--- src/rtl/pulse_period_meter.sv ---
// Period meter for an asynchronous input, in prescaled clock ticks.
// Supports averaging, single-shot/continuous modes and saturation.
module pulse_period_meter #(
    parameter int CNT_W    = 10,
    parameter int DIV      = 100,
    parameter int AVG_LOG2 = 0,
    parameter int SYNC_STG = 2
) (
    input  logic             clk,
    input  logic             rst,
    input  logic             sig_in,
    input  logic             start,
    input  logic             continuous,
    output logic [CNT_W-1:0] period,
    output logic             valid,
    output logic             overflow,
    output logic             busy
);

    localparam int ACC_W = CNT_W + AVG_LOG2;
    localparam int PS_W  = (DIV > 1) ? $clog2(DIV) : 1;
    localparam int EC_W  = (AVG_LOG2 > 0) ? AVG_LOG2 : 1;

    localparam logic [PS_W-1:0]  PS_RELOAD = PS_W'(DIV - 1);
    localparam logic [EC_W-1:0]  EC_LAST   = EC_W'((1 << AVG_LOG2) - 1);
    localparam logic [ACC_W-1:0] ACC_MAX   = '1;

    typedef enum logic [1:0] {
        IDLE    = 2'd0,
        ARM     = 2'd1,
        MEASURE = 2'd2
    } state_t;

    state_t state_q;
    state_t state_nxt;

    logic [SYNC_STG-1:0] sync_q;
    logic                prev_q;
    logic                rise;

    logic [PS_W-1:0]  pscl_q;
    logic [ACC_W-1:0] acc_q;
    logic [EC_W-1:0]  edge_cnt_q;
    logic             ovf_q;

    logic             measuring;
    logic             tick;
    logic             sat_tick;
    logic             terminal;
    logic             restart;
    logic             finish;
    logic [ACC_W-1:0] acc_tick;

    // Synchroniser chain plus one delayed copy for rising-edge detection
    always_ff @(posedge clk or posedge rst) begin
        if (rst) begin
            sync_q <= '0;
            prev_q <= 1'b0;
        end else begin
            sync_q <= {sync_q[SYNC_STG-2:0], sig_in};
            prev_q <= sync_q[SYNC_STG-1];
        end
    end

    assign rise      = sync_q[SYNC_STG-1] & ~prev_q;
    assign measuring = (state_q == MEASURE);
    assign tick      = measuring && (pscl_q == '0);
    assign sat_tick  = tick && (acc_q == ACC_MAX);
    assign terminal  = measuring && rise && (edge_cnt_q == EC_LAST);

    // Accumulator value including a tick landing on the terminal edge
    always_comb begin
        acc_tick = acc_q;
        if (tick && !sat_tick) begin
            acc_tick = acc_q + 1'b1;
        end
    end

    // State register
    always_ff @(posedge clk or posedge rst) begin
        if (rst) begin
            state_q <= IDLE;
        end else begin
            state_q <= state_nxt;
        end
    end

    // Next-state logic; restart opens a new window, finish publishes one
    always_comb begin
        state_nxt = state_q;
        restart   = 1'b0;
        finish    = 1'b0;
        unique case (state_q)
            IDLE: begin
                if (start || continuous) begin
                    state_nxt = ARM;
                end
            end
            ARM: begin
                if (rise) begin
                    restart   = 1'b1;
                    state_nxt = MEASURE;
                end
            end
            MEASURE: begin
                if (terminal) begin
                    finish = 1'b1;
                    if (continuous) begin
                        restart = 1'b1;
                    end else begin
                        state_nxt = IDLE;
                    end
                end
            end
            default: begin
                state_nxt = IDLE;
            end
        endcase
    end

    // Prescaler: free-runs down from DIV-1 only while measuring
    always_ff @(posedge clk or posedge rst) begin
        if (rst) begin
            pscl_q <= '0;
        end else if (restart) begin
            pscl_q <= PS_RELOAD;
        end else if (measuring) begin
            if (tick) begin
                pscl_q <= PS_RELOAD;
            end else begin
                pscl_q <= pscl_q - 1'b1;
            end
        end
    end

    // Tick accumulator with saturation and sticky overflow for this window
    always_ff @(posedge clk or posedge rst) begin
        if (rst) begin
            acc_q <= '0;
            ovf_q <= 1'b0;
        end else if (restart) begin
            acc_q <= '0;
            ovf_q <= 1'b0;
        end else if (measuring) begin
            acc_q <= acc_tick;
            if (sat_tick) begin
                ovf_q <= 1'b1;
            end
        end
    end

    // Counts bounding edges inside an averaging window
    always_ff @(posedge clk or posedge rst) begin
        if (rst) begin
            edge_cnt_q <= '0;
        end else if (restart) begin
            edge_cnt_q <= '0;
        end else if (measuring && rise) begin
            edge_cnt_q <= edge_cnt_q + 1'b1;
        end
    end

    // Result registers, held until the next published window
    always_ff @(posedge clk or posedge rst) begin
        if (rst) begin
            period   <= '0;
            overflow <= 1'b0;
            valid    <= 1'b0;
        end else begin
            valid <= finish;
            if (finish) begin
                period   <= CNT_W'(acc_tick >> AVG_LOG2);
                overflow <= ovf_q | sat_tick;
            end
        end
    end

    assign busy = (state_q != IDLE);

endmodule

--- config.mk ---
export PLATFORM = asap7
export DESIGN_NAME = pulse_period_meter
export DESIGN_NICKNAME = d
export VERILOG_FILES = /design/src/rtl/pulse_period_meter.sv
export SDC_FILE = /design/constraint.sdc
export NUM_CORES = 1
export LEC_CHECK = 0
export BUFFER_PORTS_ARGS = -buffer_cell BUFx2_ASAP7_75t_R
export CAP_MARGIN = 20
export CELL_PAD_IN_SITES_DETAIL_PLACEMENT = 0
export CELL_PAD_IN_SITES_GLOBAL_PLACEMENT = 1
export CORE_MARGIN = 1.5
export CORE_UTILIZATION = 36
export CORNER = BC
export CTS_BUF_LIST = BUFx4_ASAP7_75t_R BUFx8_ASAP7_75t_R
export DETAILED_ROUTE_END_ITERATION = 8
export PLACE_DENSITY_LB_ADDON = 0.1
export SYNTH_ARGS = -nofsm -noshare
export SYNTH_HDL_FRONTEND = slang
export SYNTH_SLANG_ARGS = --single-unit
--- constraint.sdc ---
# times in ps, capacitances in fF
create_clock -name clk -period 210 [get_ports clk]
set_input_delay 42 -clock clk [delete_from_list [all_inputs] [get_ports clk]]
set_output_delay 42 -clock clk [all_outputs]
set_load 0.5 [all_outputs]
--- asap7_excerpts/config.mk ---
# Excerpt of asap7/config.mk
# A value set with ?= is a default, which the design's own settings replace.
export DONT_USE_CELLS          = *x1p*_ASAP7* *xp*_ASAP7*
export DONT_USE_CELLS          += SDF* ICG*
export MIN_ROUTING_LAYER       ?= M2
export MIN_CLK_ROUTING_LAYER   ?= M4
export MAX_ROUTING_LAYER       ?= M7
--- asap7_excerpts/tech.lef ---
# Excerpt of asap7/lef/asap7_tech_1x_201209.lef
LAYER M2
  TYPE ROUTING ;
  DIRECTION HORIZONTAL ;
  WIDTH 0.018 ;
  PITCH 0.045 0.036 ;
END M2
LAYER M3
  TYPE ROUTING ;
  DIRECTION VERTICAL ;
  PITCH 0.036 ;
  WIDTH 0.018 ;
END M3
LAYER M4
  TYPE ROUTING ;
  DIRECTION HORIZONTAL ;
  PITCH 0.048 ;
  WIDTH 0.024 ;
END M4
LAYER M5
  TYPE ROUTING ;
  DIRECTION VERTICAL ;
  PITCH 0.048 ;
  WIDTH 0.024 ;
END M5
LAYER M6
  TYPE ROUTING ;
  DIRECTION HORIZONTAL ;
  PITCH 0.064 ;
  WIDTH 0.032 ;
END M6
LAYER M7
  TYPE ROUTING ;
  DIRECTION VERTICAL ;
  PITCH 0.064 ;
  WIDTH 0.032 ;
  TYPE ROUTING ;
  DIRECTION VERTICAL ;
END M7
# Excerpt of asap7/lef/asap7sc7p5t_28_R_1x_220121a.lef
SITE asap7sc7p5t
  CLASS CORE ;
  SIZE 0.054 BY 0.270 ;
END asap7sc7p5t
--- asap7_excerpts/setRC.tcl ---
# Excerpt of asap7/setRC.tcl
# Resistance in kohm and capacitance in fF, per um of wire. Final timing uses extracted values instead.
set_layer_rc -layer M2 -resistance 4.62311E-02 -capacitance 1.84542E-01
set_layer_rc -layer M3 -resistance 3.63251E-02 -capacitance 1.53955E-01
set_layer_rc -layer M4 -resistance 2.03083E-02 -capacitance 1.89434E-01
set_layer_rc -layer M5 -resistance 1.93005E-02 -capacitance 1.71593E-01
set_layer_rc -layer M6 -resistance 1.18619E-02 -capacitance 1.76146E-01
set_layer_rc -layer M7 -resistance 1.25311E-02 -capacitance 1.47030E-01
set_wire_rc -signal -resistance 3.23151E-02 -capacitance 1.73323E-01
set_wire_rc -clock -resistance 5.13971E-02 -capacitance 1.44549E-01
--- asap7_excerpts/cells.lib ---
/* An excerpt, not the whole library; the values are those that the flow read. It holds, for a
   selection of cell families, the type with the most instances after synthesis of run 1. Some cells
   of the worst setup path after synthesis of run 1 are included. Some of that path's arcs have
   their delay table, with only the index points near the path's slews and loads. All files have the
   units and conditions of the first. Everything else is left out. */
/* asap7/lib/NLDM/asap7sc7p5t_AO_RVT_FF_nldm_211120.lib.gz */
library (asap7sc7p5t_AO_RVT_FF_nldm_211120) {
  delay_model : table_lookup;
  capacitive_load_unit (1,ff);
  leakage_power_unit : "1pW";
  time_unit : "1ps";
  voltage_unit : "1V";
  input_threshold_pct_fall : 50;
  input_threshold_pct_rise : 50;
  nom_temperature : 0;
  nom_voltage : 0.77;
  output_threshold_pct_fall : 50;
  output_threshold_pct_rise : 50;
  slew_lower_threshold_pct_fall : 10;
  slew_lower_threshold_pct_rise : 10;
  slew_upper_threshold_pct_fall : 90;
  slew_upper_threshold_pct_rise : 90;
  operating_conditions (PVT_0P77V_0C) {
    process : 1;
    temperature : 0;
    voltage : 0.77;
  }
  lu_table_template (delay_template_7x7_x1) {
    variable_1 : input_net_transition;
    variable_2 : total_output_net_capacitance;
  }
  cell (AO21x1_ASAP7_75t_R) {
    area : 0.08748;
    leakage_power () {
      value : 82.0151;
    }
    pin (Y) {
      direction : output;
      function : "(A1 * A2) + (B)";
    }
    pin (A1) {
      direction : input;
      capacitance : 0.620008;
    }
    pin (A2) {
      direction : input;
      capacitance : 0.634173;
    }
    pin (B) {
      direction : input;
      capacitance : 0.634463;
    }
  }
  cell (AO21x2_ASAP7_75t_R) {
    area : 0.10206;
    pin (Y) {
      direction : output;
      function : "(A1 * A2) + (B)";
      timing () {
        related_pin : "A2";
        timing_sense : positive_unate;
        timing_type : combinational;
        cell_rise (delay_template_7x7_x1) {
          index_1 ("5, 10, 20, 40");
          index_2 ("1.44, 2.88");
          values ( \
            "15.0702, 17.6039", \
            "16.5757, 19.0694", \
            "19.1779, 21.6981", \
            "22.9414, 25.502" \
          );
        }
      }
    }
    pin (A1) {
      direction : input;
      capacitance : 0.619635;
    }
    pin (A2) {
      direction : input;
      capacitance : 0.635558;
    }
    pin (B) {
      direction : input;
      capacitance : 0.635811;
    }
  }
}
/* asap7/lib/NLDM/asap7sc7p5t_INVBUF_RVT_FF_nldm_220122.lib.gz */
library (asap7sc7p5t_INVBUF_RVT_FF_nldm_211120) {
  lu_table_template (delay_template_7x7_x1) {
    variable_1 : input_net_transition;
    variable_2 : total_output_net_capacitance;
  }
  cell (BUFx3_ASAP7_75t_R) {
    area : 0.08748;
    pin (Y) {
      direction : output;
      function : "A";
      timing () {
        related_pin : "A";
        timing_sense : positive_unate;
        timing_type : combinational;
        cell_rise (delay_template_7x7_x1) {
          index_1 ("10, 20");
          index_2 ("5.76, 11.52, 23.04");
          values ( \
            "17.6644, 22.9715, 33.2555", \
            "20.3944, 25.6585, 35.9459" \
          );
        }
      }
    }
    pin (A) {
      direction : input;
      capacitance : 0.693513;
    }
  }
  cell (INVx1_ASAP7_75t_R) {
    area : 0.04374;
    leakage_power () {
      value : 32.6162;
    }
    pin (Y) {
      direction : output;
      function : "!A";
    }
    pin (A) {
      direction : input;
      capacitance : 0.683716;
    }
  }
}
/* asap7/lib/NLDM/asap7sc7p5t_SIMPLE_RVT_FF_nldm_211120.lib.gz */
library (asap7sc7p5t_SIMPLE_RVT_FF_nldm_250407) {
  lu_table_template (delay_template_7x7) {
    variable_1 : input_net_transition;
    variable_2 : total_output_net_capacitance;
  }
  cell (AND3x1_ASAP7_75t_R) {
    area : 0.08748;
    cell_leakage_power : 64.4823;
    leakage_power () {
      value : 64.4823;
    }
    pin (Y) {
      direction : output;
      function : "(A * B * C)";
    }
    pin (A) {
      direction : input;
      capacitance : 0.653322;
    }
    pin (B) {
      direction : input;
      capacitance : 0.612447;
    }
    pin (C) {
      direction : input;
      capacitance : 0.645417;
    }
  }
  cell (AND4x2_ASAP7_75t_R) {
    area : 0.11664;
    pin (Y) {
      direction : output;
      function : "(A * B * C * D)";
      timing () {
        related_pin : "D";
        timing_sense : positive_unate;
        timing_type : combinational;
        cell_rise (delay_template_7x7) {
          index_1 ("5, 10, 20, 40");
          index_2 ("2.88, 5.76, 11.52");
          values ( \
            "29.5639, 34.8911, 43.8691", \
            "30.1883, 35.5136, 44.4924", \
            "31.232, 36.5554, 45.5351", \
            "32.9151, 38.2894, 47.305" \
          );
        }
      }
    }
    pin (A) {
      direction : input;
      capacitance : 0.656848;
    }
    pin (B) {
      direction : input;
      capacitance : 0.613642;
    }
    pin (C) {
      direction : input;
      capacitance : 0.611367;
    }
    pin (D) {
      direction : input;
      capacitance : 0.629098;
    }
  }
  cell (NAND2x1_ASAP7_75t_R) {
    area : 0.08748;
    cell_leakage_power : 73.0228;
    leakage_power () {
      value : 73.0228;
    }
    pin (Y) {
      direction : output;
      function : "(!A) + (!B)";
    }
    pin (A) {
      direction : input;
      capacitance : 1.07898;
    }
    pin (B) {
      direction : input;
      capacitance : 1.08055;
    }
  }
}
/* asap7/lib/NLDM/asap7sc7p5t_SEQ_RVT_FF_nldm_220123.lib */
library (asap7sc7p5t_SEQ_RVT_FF_nldm_220123) {
  lu_table_template (delay_template_7x7) {
    variable_1 : input_net_transition;
    variable_2 : total_output_net_capacitance;
  }
  cell (DFFASRHQNx1_ASAP7_75t_R) {
    area : 0.37908;
    leakage_power () {
      value : 190.671;
    }
    pin (QN) {
      direction : output;
      function : "IQN";
      timing () {
        related_pin : "CLK";
        timing_sense : non_unate;
        timing_type : rising_edge;
        cell_rise (delay_template_7x7) {
          index_1 ("5, 10, 20");
          index_2 ("2.88, 5.76, 11.52");
          values ( \
            "46.3054, 55.9834, 72.4464", \
            "47.8334, 57.5094, 74.0094", \
            "50.5411, 60.2201, 76.7139" \
          );
        }
      }
    }
    pin (CLK) {
      direction : input;
      capacitance : 0.503152;
    }
    pin (D) {
      direction : input;
      capacitance : 0.623429;
    }
    pin (RESETN) {
      direction : input;
      capacitance : 0.802909;
    }
    pin (SETN) {
      direction : input;
      capacitance : 1.16446;
    }
    ff (IQN,IQNN) {
      clear : "!SETN";
      clocked_on : "CLK";
      next_state : "!D";
      preset : "!RESETN";
    }
  }
}
== After elaboration in Yosys (flattened, before gate mapping) ==
Index checks and enable logic that the tools add are counted.
Storage, ports and cells
  bits of input ports: 5
  word-level logic and storage cells: 61
  output and inout port bits: 13
  bits in registers: 36
Cells by class
  reduce and logical (&&, ||, !) cells: 15
  mux-type cells: 22
  equal/unequal tests: 7
  add/sub/neg operators: 3
  bitwise logic cells: 4
Operators with widths (count)
  10-bit 2-to-1 mux: 3
  7-bit 2-to-1 mux: 3
  10-bit by 1-bit adder with 10-bit output (second input constant): 1
  10-bit equality test (second input constant): 1
  1-bit 2-to-1 mux: 10
  2-bit 2-to-1 mux: 4
  2-bit nonzero test: 4
  7-bit logical NOT: 1
  7-bit by 1-bit subtractor with 7-bit output (second input constant): 1
  2-bit != test (second input constant): 3
  2-bit one-hot mux with 3 select lines: 1
  1-bit logical AND: 5
  4-bit AND reduction: 1
  2-bit by 1-bit equality test with 1-bit output (second input constant): 1
  2-bit equality test (second input constant): 1
  2-bit logical NOT: 1
  2-bit by 1-bit != test with 1-bit output (second input constant): 1
  1-bit NOT: 2
  1-bit one-hot mux with 2 select lines: 1
  2-bit AND reduction: 1
  1-bit adder (second input constant): 1
  1-bit AND: 1
  1-bit logical NOT: 1
  1-bit logical OR: 1
  1-bit OR: 1

== Longest topological paths before layout ==
Gate-level depths: netlist of run 1.
  depth in word-level cells: 8
  depth in mapped cells: 6
  depth with buffers taken out: 6

== Least setup slack after synthesis of run 1 ==
Ideal clock, no wire load.
  path kind: register to register
  from: reg pscl_q[6]
  to: reg period[6]
  cell stages (with the launch flop): 7
  data required time: 195.4 ps
  period minus slack after synthesis: 206.5 ps
  buffers on the path: 1
  library setup time: 14.6 ps
  slack: 3.5 ps
  arrival: 191.8 ps
  cells stage by stage: DFFASRHQNx1 > AND4x2 > AND4x2 > BUFx3 > AND4x2 > XNOR2x1 > AO21x2
On the way
  longest elaborated chain between the ends: 6
RTL lines
  start, declared: line 41  | logic [PS_W-1:0] pscl_q;
  start signal, assigned: line 131  | pscl_q <= pscl_q - 1'b1;
  7-bit logical NOT (*): line 67  | assign tick = measuring && (pscl_q == '0);
  1-bit logical AND (*): line 67
  1-bit logical AND: line 68  | assign sat_tick = tick && (acc_q == ACC_MAX);
  1-bit logical NOT: line 74  | if (tick && !sat_tick) begin
  1-bit logical AND (*): line 74
  10-bit 2-to-1 mux (*): line 74
  end signal, assigned: line 172  | period <= CNT_W'(acc_tick >> AVG_LOG2);
  end, declared: line 14  | output logic [CNT_W-1:0] period,
Every way passes the cells marked *; elsewhere a longest branch is shown, timed or not.
A chain may end at the register's enable or synchronous reset.

== Worst setup path after layout of run 1 ==
  from: reg acc_q[3]
  to: reg period[4]
On the way
  longest elaborated chain between the ends: 5
  elaborated cells between the ends (all ways): 6
  classes of those cells: 1 x add/sub; 1 x eq/ne; 1 x mux; 3 x reduce/logical
RTL lines
  start, declared: line 42  | logic [ACC_W-1:0] acc_q;
  start signal, assigned: line 145  | acc_q <= acc_tick;
  parallel branches: the longest is 4 deep, another holds 10-bit by 1-bit adder with 10-bit output
  10-bit 2-to-1 mux (*): line 74
Mark *: on every way between the ends.

== The excerpt's cells in the synthesized netlist of run 1 ==
Instances and area
  DFFASRHQNx1: count 36, area of all instances 13.647 um2
  INVx1: count 30, area of all instances 1.312 um2
  AND3x1: count 14, area of all instances 1.225 um2
  AO21x1: count 14, area of all instances 1.225 um2
  NAND2x1: count 12, area of all instances 1.050 um2
  AND4x2: count 4, area of all instances 0.467 um2
  AO21x2: count 4, area of all instances 0.408 um2
  BUFx3: count 1, area of all instances 0.087 um2
  types not in the excerpt (27): count 84, area of all instances 9.769 um2
  all cells: count 199, area of all instances 29.189 um2

== Cell delays on the worst setup path before layout of run 1 ==
Ideal clock, no wire load.
Start of the path
  path kind: register to register
  launch clock arrival: 0.0 ps
Arc by arc
  DFFASRHQNx1: arc CLK->QN, edge in and out rise->rise, slew at the input 0.0 ps, load 3.56 fF, arc delay 47.1 ps
  AND4x2: arc A->Y, edge in and out rise->rise, slew at the input 31.3 ps, load 0.63 fF, arc delay 28.5 ps
  AND4x2: arc D->Y, edge in and out rise->rise, slew at the input 9.5 ps, load 2.99 fF, arc delay 30.3 ps
  BUFx3: arc A->Y, edge in and out rise->rise, slew at the input 17.0 ps, load 6.73 fF, arc delay 20.5 ps
  AND4x2: arc D->Y, edge in and out rise->rise, slew at the input 16.7 ps, load 3.41 fF, arc delay 31.9 ps
  XNOR2x1: arc B->Y, edge in and out rise->rise, slew at the input 18.1 ps, load 0.64 fF, arc delay 16.5 ps
  AO21x2: arc A2->Y, edge in and out rise->rise, slew at the input 17.4 ps, load 0.62 fF, arc delay 17.1 ps
End of the path
  arrival: 191.8 ps
  data required time: 195.4 ps
  slack: 3.5 ps

==> results.txt, run 1 <==
- RSZ-0062 raised after global routing: no
- After detailed routing, the number of remaining DRC violations is 0.
* Count of buffers from port buffering: 17
- Of all flip-flops after synthesis, the portion carrying an async set or reset was between 90% and 100%.
* Tightest slew margin relative to the limit: between 70% and 80%
- At the pin with the least slew margin, the transition time is between 80 and 90 ps.
- The netlist uses 35 different library cells.
- Counting I/O delays and the setup requirement, the final critical path takes between 150 and 200 ps.
* Endpoints failing hold: 0
* Total clock buffers created by CTS: 5
* Level count of the clock H-tree: 2
* Number of sinks on the clock net: 36
- The run finished with clean final reports.
- Combined global-route utilization of all metal layers: under 10%
* Overall Power: around 0.00066 W
- The number of max-slew violations in the final report was 0.
* Final Cell Area: around 36 µm²
* Main combinational cell family by area after synthesis: simple AND/OR/NAND/NOR gates
- Tcrit/Tclk final: between 90% and 100%
* Clk_skew: approximately 2.7 ps
* Number of gates resized after CTS: 0
- The setup path with the least slack is of type reg -> reg.
* Synth top area cells: DFFASRHQNx1_ASAP7_75t_R (47%), INVx1_ASAP7_75t_R (4.5%), AND3x1_ASAP7_75t_R (4.2%)
- Aggregate global routing overflow: 0
* Peak supply drop: around 0.0043 V
* Final worst-path setup slack: 10.2 ps
* Initial Util: between 30% and 40%
- For this run, the top clock speed supported by timing is between 5 and 6 GHz.
- Clock tree from TritonCTS: built
* Area share of the largest cell type after synthesis: 46.8%
- Seq/Total Area, Yosys: between 40% and 50%
* Fill count: 447
- Net total in the final layout: 280
- Entering global routing, the biggest net connects 37 pins.
- The tightest min-delay check is of the in -> reg type.
* Syn avg cell area: 0.147 µm²
* Fraction of layout cells with a size suffix above 1: 30.8%
* Clock-pin transition on the worst setup and hold timing paths: between 15 and 20 ps
- Data arrival time of the critical path: about 230 ps
* Synthesized cell area: 29.2 µm²
- CTS placed an instance of BUFx4_ASAP7_75t_R at the clock tree root.
- In the final layout, flip-flops and latches occupy between 10 and 15 µm².
- Summed over all instances, the cell type with the most area after synthesis is DFFASRHQNx1_ASAP7_75t_R.
- Post-synthesis simple-gate area fraction: roughly 24%
- Number of warnings printed during yosys synthesis: 1
- In this run the static leakage power is about 19 nW.
- M3 GRT Util: under 10%
- First DRT Iteration DRCs: 54
- Std cell rows: 32
- 0 antenna diodes ended up in the layout.
- The worst setup path is launched from a flip-flop.
- The number of global-route vias before repair was between 1,500 and 2,000.
* Post-layout instance count excluding filler cells: 340
* Placed standard-cell area: roughly 35 µm²
* Post-synthesis to final-layout area growth: 23.6%
* Compound-Gate Fraction of Synth Area: between 10% and 20%
- Clock Tree Buf Depth: 2
- Final setup TNS: 0 ps
- Before CTS, the worst setup slack after placement is about 14 ps.
- Footprint of the multi-input gates: about 14 µm²
- Leaving out fill and tap cells, the most frequent cells in the layout are DFFASRHQNx1_ASAP7_75t_R (36), TIEHIx1_ASAP7_75t_R (36), INVx1_ASAP7_75t_R (30).
- Die area: 144 µm²
- The routed design has between 500 and 600 µm of wire.
- In the routed layout, each cell is associated on average with a via count of roughly 5.8.
- At the later pin of the worst-skew pair, clock insertion delay measures 42 ps.
- The global routing stage identified its most utilized layer as M2.
* Cell count after synthesis: 199
* Maximum fanout along the worst path: 7
* Core outline area: ~77 µm²
- Placed insts: about 330
* Via count: about 2,000
- Once detailed placement completed, the half-perimeter wirelength came to roughly 400 µm.
* First-pass iteration count of the detailed router: 2
- Routability-driven placement finished with a final weighted congestion of 0.536.
- Among all flip-flop cells after synthesis, the most frequent one is DFFASRHQNx1_ASAP7_75t_R.
* Kind of end point of the critical path: flip-flop
* Power density relative to cell area: about 18,000 mW/mm²
- Vertical die dimension: around 12 µm
- Wire length of the first global-routing pass: 889 µm
* Detail-routed net length per standard cell: about 1.6 µm
- For the worst setup path, the data required time is ~240 ps.
* Number of placed I/O pins: 18
* Endpoints failing setup: 0
* M2 usage: approximately a tenth
- Post-synthesis register bit count: 36
* Arithmetic-cell share of the synthesized area counting full adders, half adders and majority gates: 0%
- The synthesized netlist devotes approximately 6.4% of its cell area to XOR and XNOR gates.
- Max_cap viols: 0
- The die is 12.0 µm wide.
- Global routing consumed, on the M4 layer, under 10% of the routing resources.
- The detail route stage leaves a number of antenna-violating nets equal to 0.
## per-stage QoR
stage          hold slack (ps)  util [%]
2_1_floorplan             30.8         -
3_3_place_gp              31.1      45.4
3_5_place_dp              31.4      45.4
4_1_cts                   8.87      46.6
5_1_grt                   7.53      46.6
6_report                  9.62      46.6
## path summary, 6_finish.rpt
path	startpoint	end	slack, ps	depth (start not counted)
worst max-delay path	acc_q[3]$_DFFE_PP0P_	period[4]$_DFFE_PP0P_	10	5
min in group asynchronous	rst	edge_cnt_q$_DFFE_PP0P_	27	3
max in group asynchronous	rst	valid$_DFF_PP0_	163	3
worst min-delay path	sig_in	sync_q[0]$_DFF_PP0_	10	2
worst min register to register	sync_q[0]$_DFF_PP0_	sync_q[1]$_DFF_PP0_	31	1
worst max register to register	acc_q[3]$_DFFE_PP0P_	period[4]$_DFFE_PP0P_	10	5
## Yosys cell counts, drive strengths merged, types with 7 or more instances
library cell	instances
DFFASRHQN	36
INV	31
AO21	18
AND3	17
NAND2	12
AND2	11
AND4	9
OAI21	9
XNOR2	9
OA21	7
OR3	7
## critical path, cell delays in order, from the launching register on
cell and delay (ps):
DFFASRHQNx1_ASAP7_75t_R 44, OR5x1_ASAP7_75t_R 44, OR4x2_ASAP7_75t_R 42, AND5x2_ASAP7_75t_R 29, XNOR2x1_ASAP7_75t_R 10, AO21x2_ASAP7_75t_R 16
## timing repair
action,CTS,global route
hold buffers,1,0
hold endpoints to repair,1,0
setup buffers,0,0
## registers in the layout, indices dropped and copies added, names as in the netlist
name / cells
acc_q: 10
edge_cnt_q: 1
overflow: 1
ovf_q: 1
period: 10
prev_q: 1
pscl_q: 7
state_q: 2
sync_q: 2
valid: 1
## layer usage
layer | wire (µm) | vias up
M1 | - | 774
M2 | 226 | 1115
M3 | 278 | 55
M4 | 21 | 17
M5 | 12 | 0
M6 | 0 | 0
M7 | 0 | -
## report_power, final
part	total (W)	switching, W	internal (W)
clock	0.000188	0.0000872	0.000101
sequential	0.000254	0.0000313	0.000223
combinational	0.000217	0.000115	0.000102
total	0.000659	0.000234	0.000425
## cells by family after synthesis
kind of cell,count (synthesis)
AND/OR/NAND/NOR,71
AO/OA/AOI/OAI,43
buffers and inverters,37
flip-flops,36
XOR/XNOR,11
other,1
## final cells by class
cell class | count | area share [%]
sequential | 36 | 37.8
multi-input combinational | 125 | 37.4
timing repair buffer | 40 | 8.97
tap | 64 | 5.17
tie | 36 | 4.36
inverter | 31 | 3.80
clock buffer | 8 | 2.46
Note: power is estimated with default switching activity, not from simulation.
==> run 2, diff against run 1 <==
- SETUP_SLACK_MARGIN: default -> 15.0
==> run 2 against run 1 <==
Net effect:
- register-to-register slack improved by 6 ps
- first-iteration DRC count is 15% lower
- routed wire length decreased by 0.19%
- non-clock buffer count increased by 6
- final cell count is 1.8% higher
- clock-buffer cell count is the same
- critical path type unchanged
- global-route usage is essentially flat
- clock skew fell by 0.15 ps
- largest cell class unchanged
- sequential share of layout area shrank 0.72 points
==> results.txt, run 2 (same netlist as run 1, synthesis figures left out) <==
* Number of placed I/O pins: 18 (unchanged)
- Fill count: 449 (was 447)
* Final min period: 194 ps (was 200 ps)
- Startpoint of the lowest-slack register-to-register path: acc_q[3]$_DFFE_PP0P_ (unchanged)
- The number of nets with antenna violations after detailed routing came to 0 (unchanged).
- The worst-case vdd ir drop was 0.00442 V (was 0.00429 V).
- The critical register-to-register path endpoint was acc_q[0]$_DFFE_PP0P_ (was period[4]$_DFFE_PP0P_).
* Top library cells by usage in the layout, fill and taps aside: DFFASRHQNx1_ASAP7_75t_R (36), TIEHIx1_ASAP7_75t_R (36), INVx1_ASAP7_75t_R (30) (unchanged)
* Startpoint of the worst setup timing path: acc_q[3]$_DFFE_PP0P_ (unchanged)
- Die area: 144 µm² (unchanged)
- The TritonCTS buffer count was 5 (unchanged).
- The power density over the cells is 18,100 mW/mm² (was 18,300 mW/mm²).
* Buffer cell driving the clock tree root: BUFx4_ASAP7_75t_R (unchanged)
- The violation count after the first detailed-route iteration is 46 (was 54).
- Aggregate global routing overflow: 0 (unchanged)
- M3 wire len: 277 µm (was 278 µm)
- The maximum clock rate is 5.16 GHz (was 5.01 GHz).
- The share of post-route cells with drive strength above 1 came to 32.6% (was 30.8%).
* Setup slack, reg-to-reg: 16 ps (was 10 ps)
* Kind of path behind the tightest hold check: in -> reg (unchanged)
- Destination of the critical timing path: acc_q[0]$_DFFE_PP0P_ (was period[4]$_DFFE_PP0P_)
- The cell count of the worst reg-to-reg path came to 5 (unchanged).
- The area growth from synthesis to layout was 26.0% (was 23.6%).
* Number of sinks on the clock net: 36 (unchanged)
* RSZ-0062 raised after global routing: yes (was no)
* Run status: finished clean (unchanged)
* DR WL M4: 31 µm (was 21 µm)
- Leakage power: 19.8 nW (was 18.8 nW)
* Cell with the biggest individual delay on the critical path: DFFASRHQNx1_ASAP7_75t_R (unchanged)
* Wire length of the first global-routing pass: 874 µm (was 889 µm)
- Post-detailed-route DRC marker count: 0 (unchanged)
- The number of global-route vias before repair came to 1,865 (was 1,836).
* First-pass iteration count of the detailed router: 2 (unchanged)
* Initial Util: 37.7% (unchanged)
* Data arrival time of the critical path: 222 ps (was 229 ps)
- Post-detailed-route via-to-cell ratio: 5.77 (about the same)
- Final setup TNS: 0 ps (unchanged)
- The number of max-slew violations in the final report is 0 (unchanged).
- The register clock-pin slew on the reported worst setup and hold paths is 17 ps (about the same).
* Std cell rows: 32 (unchanged)
* Level count of the clock H-tree: 2 (unchanged)
* Pin count of the biggest net entering global routing: 37 (unchanged)
- The final HPWL from detailed placement came to 403 µm (was 394 µm).
- The kind of start point of the critical path is a flip-flop (unchanged).
- The final clock skew was 2.58 ps (was 2.73 ps).
- Net total in the final layout: 286 (was 280)
- Total Wirelength: 538 µm (was 539 µm)
- The number of setup violations in the final report came to 0 (unchanged).
- Clock latency at the later pin of the worst-skew pair: 41 ps (was 42 ps)
- Largest stage delay, worst path: 45 ps (was 44 ps)
- Clock tree from TritonCTS: built (unchanged)
* Combined global-route utilization of all metal layers: 4.65% (was 4.69%)
- The maximum fanout count along the critical path was 7 (unchanged).
- The ratio of final minimum period to clock period was 92.3% (was 95.1%).
- Clock Tree Buf Depth: 2 (unchanged)
- Vertical die dimension: 12.0 µm (unchanged)
* Tightest slew margin relative to the limit: 74.0% (was 73.3%)
- Worst setup slack before clock tree synthesis: 15.9 ps (was 13.6 ps)
- The start-to-end type of the worst setup path is reg -> reg (unchanged).
- Die outline width: 12.0 µm (unchanged)
- Cells along the critical path: OR5x1, OR4x2, AND2x2, OAI21x1, AO21x1 (was OR5x1, OR4x2, AND5x2, XNOR2x1, AO21x2).
- Kind of end point of the critical path: flip-flop (unchanged)
* Count of buffers from port buffering: 17 (unchanged)
* Largest registers: acc_q x10, period x10, pscl_q x7 (unchanged)
- # diodes: 0 (unchanged)
- Detail-routed net length per standard cell: 1.55 µm (was 1.59 µm)
* Required arrival time at the worst endpoint: 238 ps (was 239 ps)
- The via count of the routed design is 1,996 (was 1,961).
- The routed length on M2 was 213 µm (was 226 µm).
- Endpoints failing hold: 0 (unchanged)
- The number of max-capacitance violations reported is 0 (unchanged).
* Worst Tran Pin Value: 83.1 ps (was 85.5 ps)
- The placeable core area was 77.4 µm² (unchanged).
- The setup slack after layout came to 16.2 ps (was 10.2 ps).
- Weighted congestion reported at the end of routability-driven placement: 0.538 (was 0.536)
run 2: where the power goes:
group	switching (W)	internal, W
clock	0.0000847	0.000101
sequential	0.0000242	0.000223
combinational	0.000124	0.000108
run 2: area by class of cell:
type / instances / area (µm²) / area share [%]
Tap cell: 64 / 1.87 / 5.07
Sequential cell: 36 / 13.6 / 37.1
Tie cell: 36 / 1.57 / 4.28
Clock buffer: 8 / 0.889 / 2.42
Multi-Input combinational cell: 125 / 13.6 / 37.0
Inverter: 31 / 1.37 / 3.73
Timing Repair Buffer: 46 / 3.82 / 10.4
run 2: worst max-delay path, delay by kind of cell, from the launching register on:
| family | cells | cell delay [ps] |
|---|---|---|
| compound gates | 2 | 24 |
| flops | 1 | 45 |
| simple gates | 3 | 109 |
run 2: layer usage:
metal  vias up  GRT usage (%)  part of all wire [%]
M7           -              0                     0
M1         787              -                     -
M2        1132           10.2                    40
M6           0              0                     0
M3          61           9.38                    51
M5           0           1.50                   2.8
M4          16           1.59                   5.8
run 2: worst min path at each step:
stage | cells past startpoint | endpoint | start | slack, ps
after global routing | 2 | sync_q[0]$_DFF_PP0_ | sig_in | 9
after detailed placement | 1 | sync_q[1]$_DFF_PP0_ | sync_q[0]$_DFF_PP0_ | 32
after global placement | 1 | sync_q[1]$_DFF_PP0_ | sync_q[0]$_DFF_PP0_ | 32
after CTS | 2 | sync_q[0]$_DFF_PP0_ | sig_in | 10
final | 2 | sync_q[0]$_DFF_PP0_ | sig_in | 10
after floorplan | 1 | sync_q[1]$_DFF_PP0_ | sync_q[0]$_DFF_PP0_ | 31
run 2: timing repair:
item / in CTS / in global routing
pin swaps: 1 / 7
setup buffers: 1 / 2
resized for setup: 0 / 1
endpoints found under the hold margin: 1 / 0
setup endpoints to repair: 3 / 16
hold buffers: 1 / 0
run 2: per-stage QoR:
stage	utilization (%)	power [W]	std cells	area [µm²]	hold WS, ps
3_3_place_gp	45.7	0.000477	334	35.4	31.8
5_1_grt	47.5	0.000691	346	36.8	8.73
2_1_floorplan	-	0.000414	234	30.8	30.8
6_report	47.5	0.000664	346	36.8	9.85
4_1_cts	47.1	0.000662	344	36.5	9.51
3_5_place_dp	45.7	0.000478	334	35.4	32.2
==> run 3, diff against run 2 <==
- REMOVE_ABC_BUFFERS: default -> 1
- clock period: 210 -> 190 ps (I/O delays scaled with it)
==> run 3 against run 2 <==
Net effect:
- the run now ends with setup timing unresolved
- clock-buffer cell count unchanged
- final cell count increased by 4.6%
- critical path depth unchanged
- maximum frequency is 1.3% higher
- flip-flop and latch count is the same
- worst setup slack got worse by 17 ps
- via count is 0.70% higher
- die area is the same
- non-clock buffer count grew 16
- hold slack lost 3.9 ps
==> results.txt, run 3 (same netlist as run 1, synthesis figures left out) <==
- Run status: finished, violations left (was finished clean)
- Failing checks: setup timing
- Std cell rows: 32 (unchanged)
* Startpoint of the worst setup timing path: acc_q[4]$_DFFE_PP0P_ (was acc_q[3]$_DFFE_PP0P_)
* Data arrival time of the critical path: 228 ps (was 222 ps)
* Clock latency at the later pin of the worst-skew pair: 41 ps (about the same)
- Sequential group share of total power: 34.6% (was 37.2%)
- The number of clock sinks seen by CTS came to 36 (unchanged).
- Setup slack, reg-to-reg: -1 ps (was 16 ps)
* Die area: 144 µm² (unchanged)
* Antenna violation net count after detailed routing: 0 (unchanged)
- The maximum clock rate came to 5.23 GHz (was 5.16 GHz).
* Count of buffers from port buffering: 17 (unchanged)
- Tightest slew margin relative to the limit: 80.9% (was 74.0%)
- The worst slack after detailed placement is -4.87 ps (was 15.9 ps).
- The static leakage was 22.0 nW (was 19.8 nW).
* Post-detailed-route via-to-cell ratio: 5.55 (was 5.77)
- Vertical die dimension: 12.0 µm (unchanged)
- The placeable core area was 77.4 µm² (unchanged).
- The start point of the worst min-delay path was sig_in (unchanged).
- The starting utilization of the core area is 37.7% (unchanged).
- The worst-case clock buffer depth was 2 (unchanged).
* R2R depth: 5 (unchanged)
* Aggregate global routing overflow: 0 (unchanged)
- Leaving out fill and tap cells, the most frequent cell in the layout is BUFx3_ASAP7_75t_R.
* Level count of the clock H-tree: 2 (unchanged)
* Critical Path Source Type: flip-flop (unchanged)
- The routed length on M2 is 227 µm (was 213 µm).
- The number of iterations in the first detailed-routing pass came to 2 (unchanged).
- Kind of end point of the critical path: flip-flop (unchanged)
- Startpoint of the lowest-slack register-to-register path: acc_q[4]$_DFFE_PP0P_ (was acc_q[3]$_DFFE_PP0P_)
- Endpoints failing hold: 0 (unchanged)
- Switching power: 0.000272 W (was 0.000233 W)
* Via count: 2,010 (was 1,996)
- RSZ-0062 raised after global routing: yes (unchanged)
- Clock-pin transition on the worst setup and hold timing paths: 17 ps (about the same)
- Final Cell Area: 38.6 µm² (was 36.8 µm²)
* Kind of path behind the tightest hold check: in -> reg (unchanged)
* Total clock buffers created by CTS: 5 (unchanged)
- Half-perimeter wire length of the detailed placement result: 390 µm (was 403 µm)
- Post-synthesis to final-layout area growth: 32.1% (was 26.0%)
* Power density relative to cell area: 20,400 mW/mm² (was 18,100 mW/mm²)
- The logic gate share of total power came to 39.1% (was 34.9%).
- Weighted congestion reported at the end of routability-driven placement: 0.501 (was 0.538)
* Largest registers: acc_q x10, period x10, pscl_q x7 (unchanged)
* M3 wire len: 274 µm (was 277 µm)
- The final net count is 302 (was 286).
- Internal power consumption: 0.000514 W (was 0.000431 W)
- The number of global-route vias before repair is 1,955 (was 1,865).
* Combined global-route utilization of all metal layers: 4.70% (was 4.65%)
- Critical setup path kind: reg -> reg (unchanged)
* Clock network power share: 26.4% (was 27.9%)
- Placed standard-cell area: 35.9 µm² (was 35.4 µm²)
- Die outline width: 12.0 µm (unchanged)
- Wire length of the first global-routing pass: 897 µm (was 874 µm)
* Top library cells by usage in the layout, fill and taps aside: BUFx3_ASAP7_75t_R (38), DFFASRHQNx1_ASAP7_75t_R (36), TIEHIx1_ASAP7_75t_R (36) (was DFFASRHQNx1_ASAP7_75t_R (36), TIEHIx1_ASAP7_75t_R (36), INVx1_ASAP7_75t_R (30))
- The pin count of the biggest net entering global routing came to 37 (unchanged).
- Hold-critical path depth: 2 (unchanged)
- Final min period: 191 ps (was 194 ps)
- The total detailed-routing wirelength is 548 µm (was 538 µm).
- Number of placed I/O pins: 18 (unchanged)
* Maximum fanout along the worst path: 7 (unchanged)
* Tcrit/Tclk final: 101% (was 92.3%)
- Final worst-path setup slack: -1.20 ps (was 16.2 ps)
- The detail-routed net length per standard cell came to 1.51 µm (was 1.55 µm).
* # diodes: 0 (unchanged)
- The violation count after the first detailed-route iteration was 31 (was 46).
- The total DRC errors in the routed layout came to 0 (unchanged).
- The worst-case vdd ir drop came to 0.00526 V (was 0.00442 V).
- The transition time at the pin with the least slew margin came to 61.2 ps (was 83.1 ps).
- The data required time at the worst endpoint came to 227 ps (was 238 ps).
- Clock tree from TritonCTS: built (unchanged)
* Fraction of layout cells with a size suffix above 1: 37.2% (was 32.6%)
- Endpoints failing setup: 1 (was 0)
- The number of max-slew violations in the final report is 0 (unchanged).
* Buffer cell driving the clock tree root: BUFx4_ASAP7_75t_R (unchanged)
- The number of max-capacitance violations reported was 0 (unchanged).
- Clk_skew: 2.40 ps (was 2.58 ps)
- DR WL M4: 35 µm (was 31 µm)
- Sw Share: 34.6% (was 35.1%)
-- run 3: cell types whose count changed in the layout (fill, tap and decap cells not counted), moves of 2 or more --
cell	previous run	this run
NAND2x2_ASAP7_75t_R	0	2
BUFx6f_ASAP7_75t_R	1	6
BUFx3_ASAP7_75t_R	27	38
NAND2x1_ASAP7_75t_R	12	10
-- run 3: final timing paths --
check | to
hold reg to reg | sync_q[1]$_DFF_PP0_
setup / recovery | acc_q[2]$_DFFE_PP0P_
setup reg to reg | acc_q[2]$_DFFE_PP0P_
hold / removal | sync_q[0]$_DFF_PP0_
min in group asynchronous | sync_q[1]$_DFF_PP0_
max in group asynchronous | state_q[1]$_DFFE_PP0P_
-- run 3: through the flow --
step / utilization, % / hold WS, ps / setup TNS [ps] / std cells / total power [W]
floorplan: - / 28.0 / -193 / 228 / 0.000450
global placement: 46.4 / 31.3 / -8.23 / 338 / 0.000537
detailed placement: 46.4 / 31.5 / -9.66 / 338 / 0.000539
CTS: 48.5 / 5.35 / 0 / 353 / 0.000759
global route: 49.8 / 4.12 / -39.4 / 362 / 0.000817
finish: 49.8 / 5.95 / -1.20 / 362 / 0.000786
-- run 3: power groups by stage --
stage,Clock [W],Combinational [W],Sequential (W)
3_3_place_gp,0,0.000258,0.000279
4_1_cts,0.000211,0.000276,0.000272
6_report,0.000207,0.000307,0.000272
3_5_place_dp,0,0.000259,0.000279
2_1_floorplan,0,0.000158,0.000292
5_1_grt,0.000220,0.000323,0.000274
-- run 3: area by class of cell --
type | count | area [µm²]
inverters | 31 | 1.37
clock buffers | 8 | 0.889
well taps | 64 | 1.87
repair buffers | 62 | 5.51
tie cells | 36 | 1.57
fillers | 459 | 38.9
flip-flops and latches | 36 | 13.6
multi-input cells | 125 | 13.7
-- run 3: repair_timing --
action	CTS	global route
endpoints found under the setup margin	27	26
gates cloned	0	1
setup buffers	6	8
gates resized for setup	6	4
pin swaps	15	12
hold endpoints to repair	1	0
hold buffers	1	0
-- run 3: layer usage --
layer	up-vias	track usage (%)	share of wire [%]
M1	817	-	-
M2	1115	10.5	41
M3	65	9.46	50
M4	13	1.62	6.4
M5	0	1.31	2.0
M6	0	0	0
M7	-	0	0
-- run 3: critical path: stages (launching register included) --
cell and delay [ps]:
DFFASRHQNx1_ASAP7_75t_R 44, OR5x1_ASAP7_75t_R 42, OR4x2_ASAP7_75t_R 42, AND3x2_ASAP7_75t_R 19, XNOR2x1_ASAP7_75t_R 15, AO32x1_ASAP7_75t_R 23
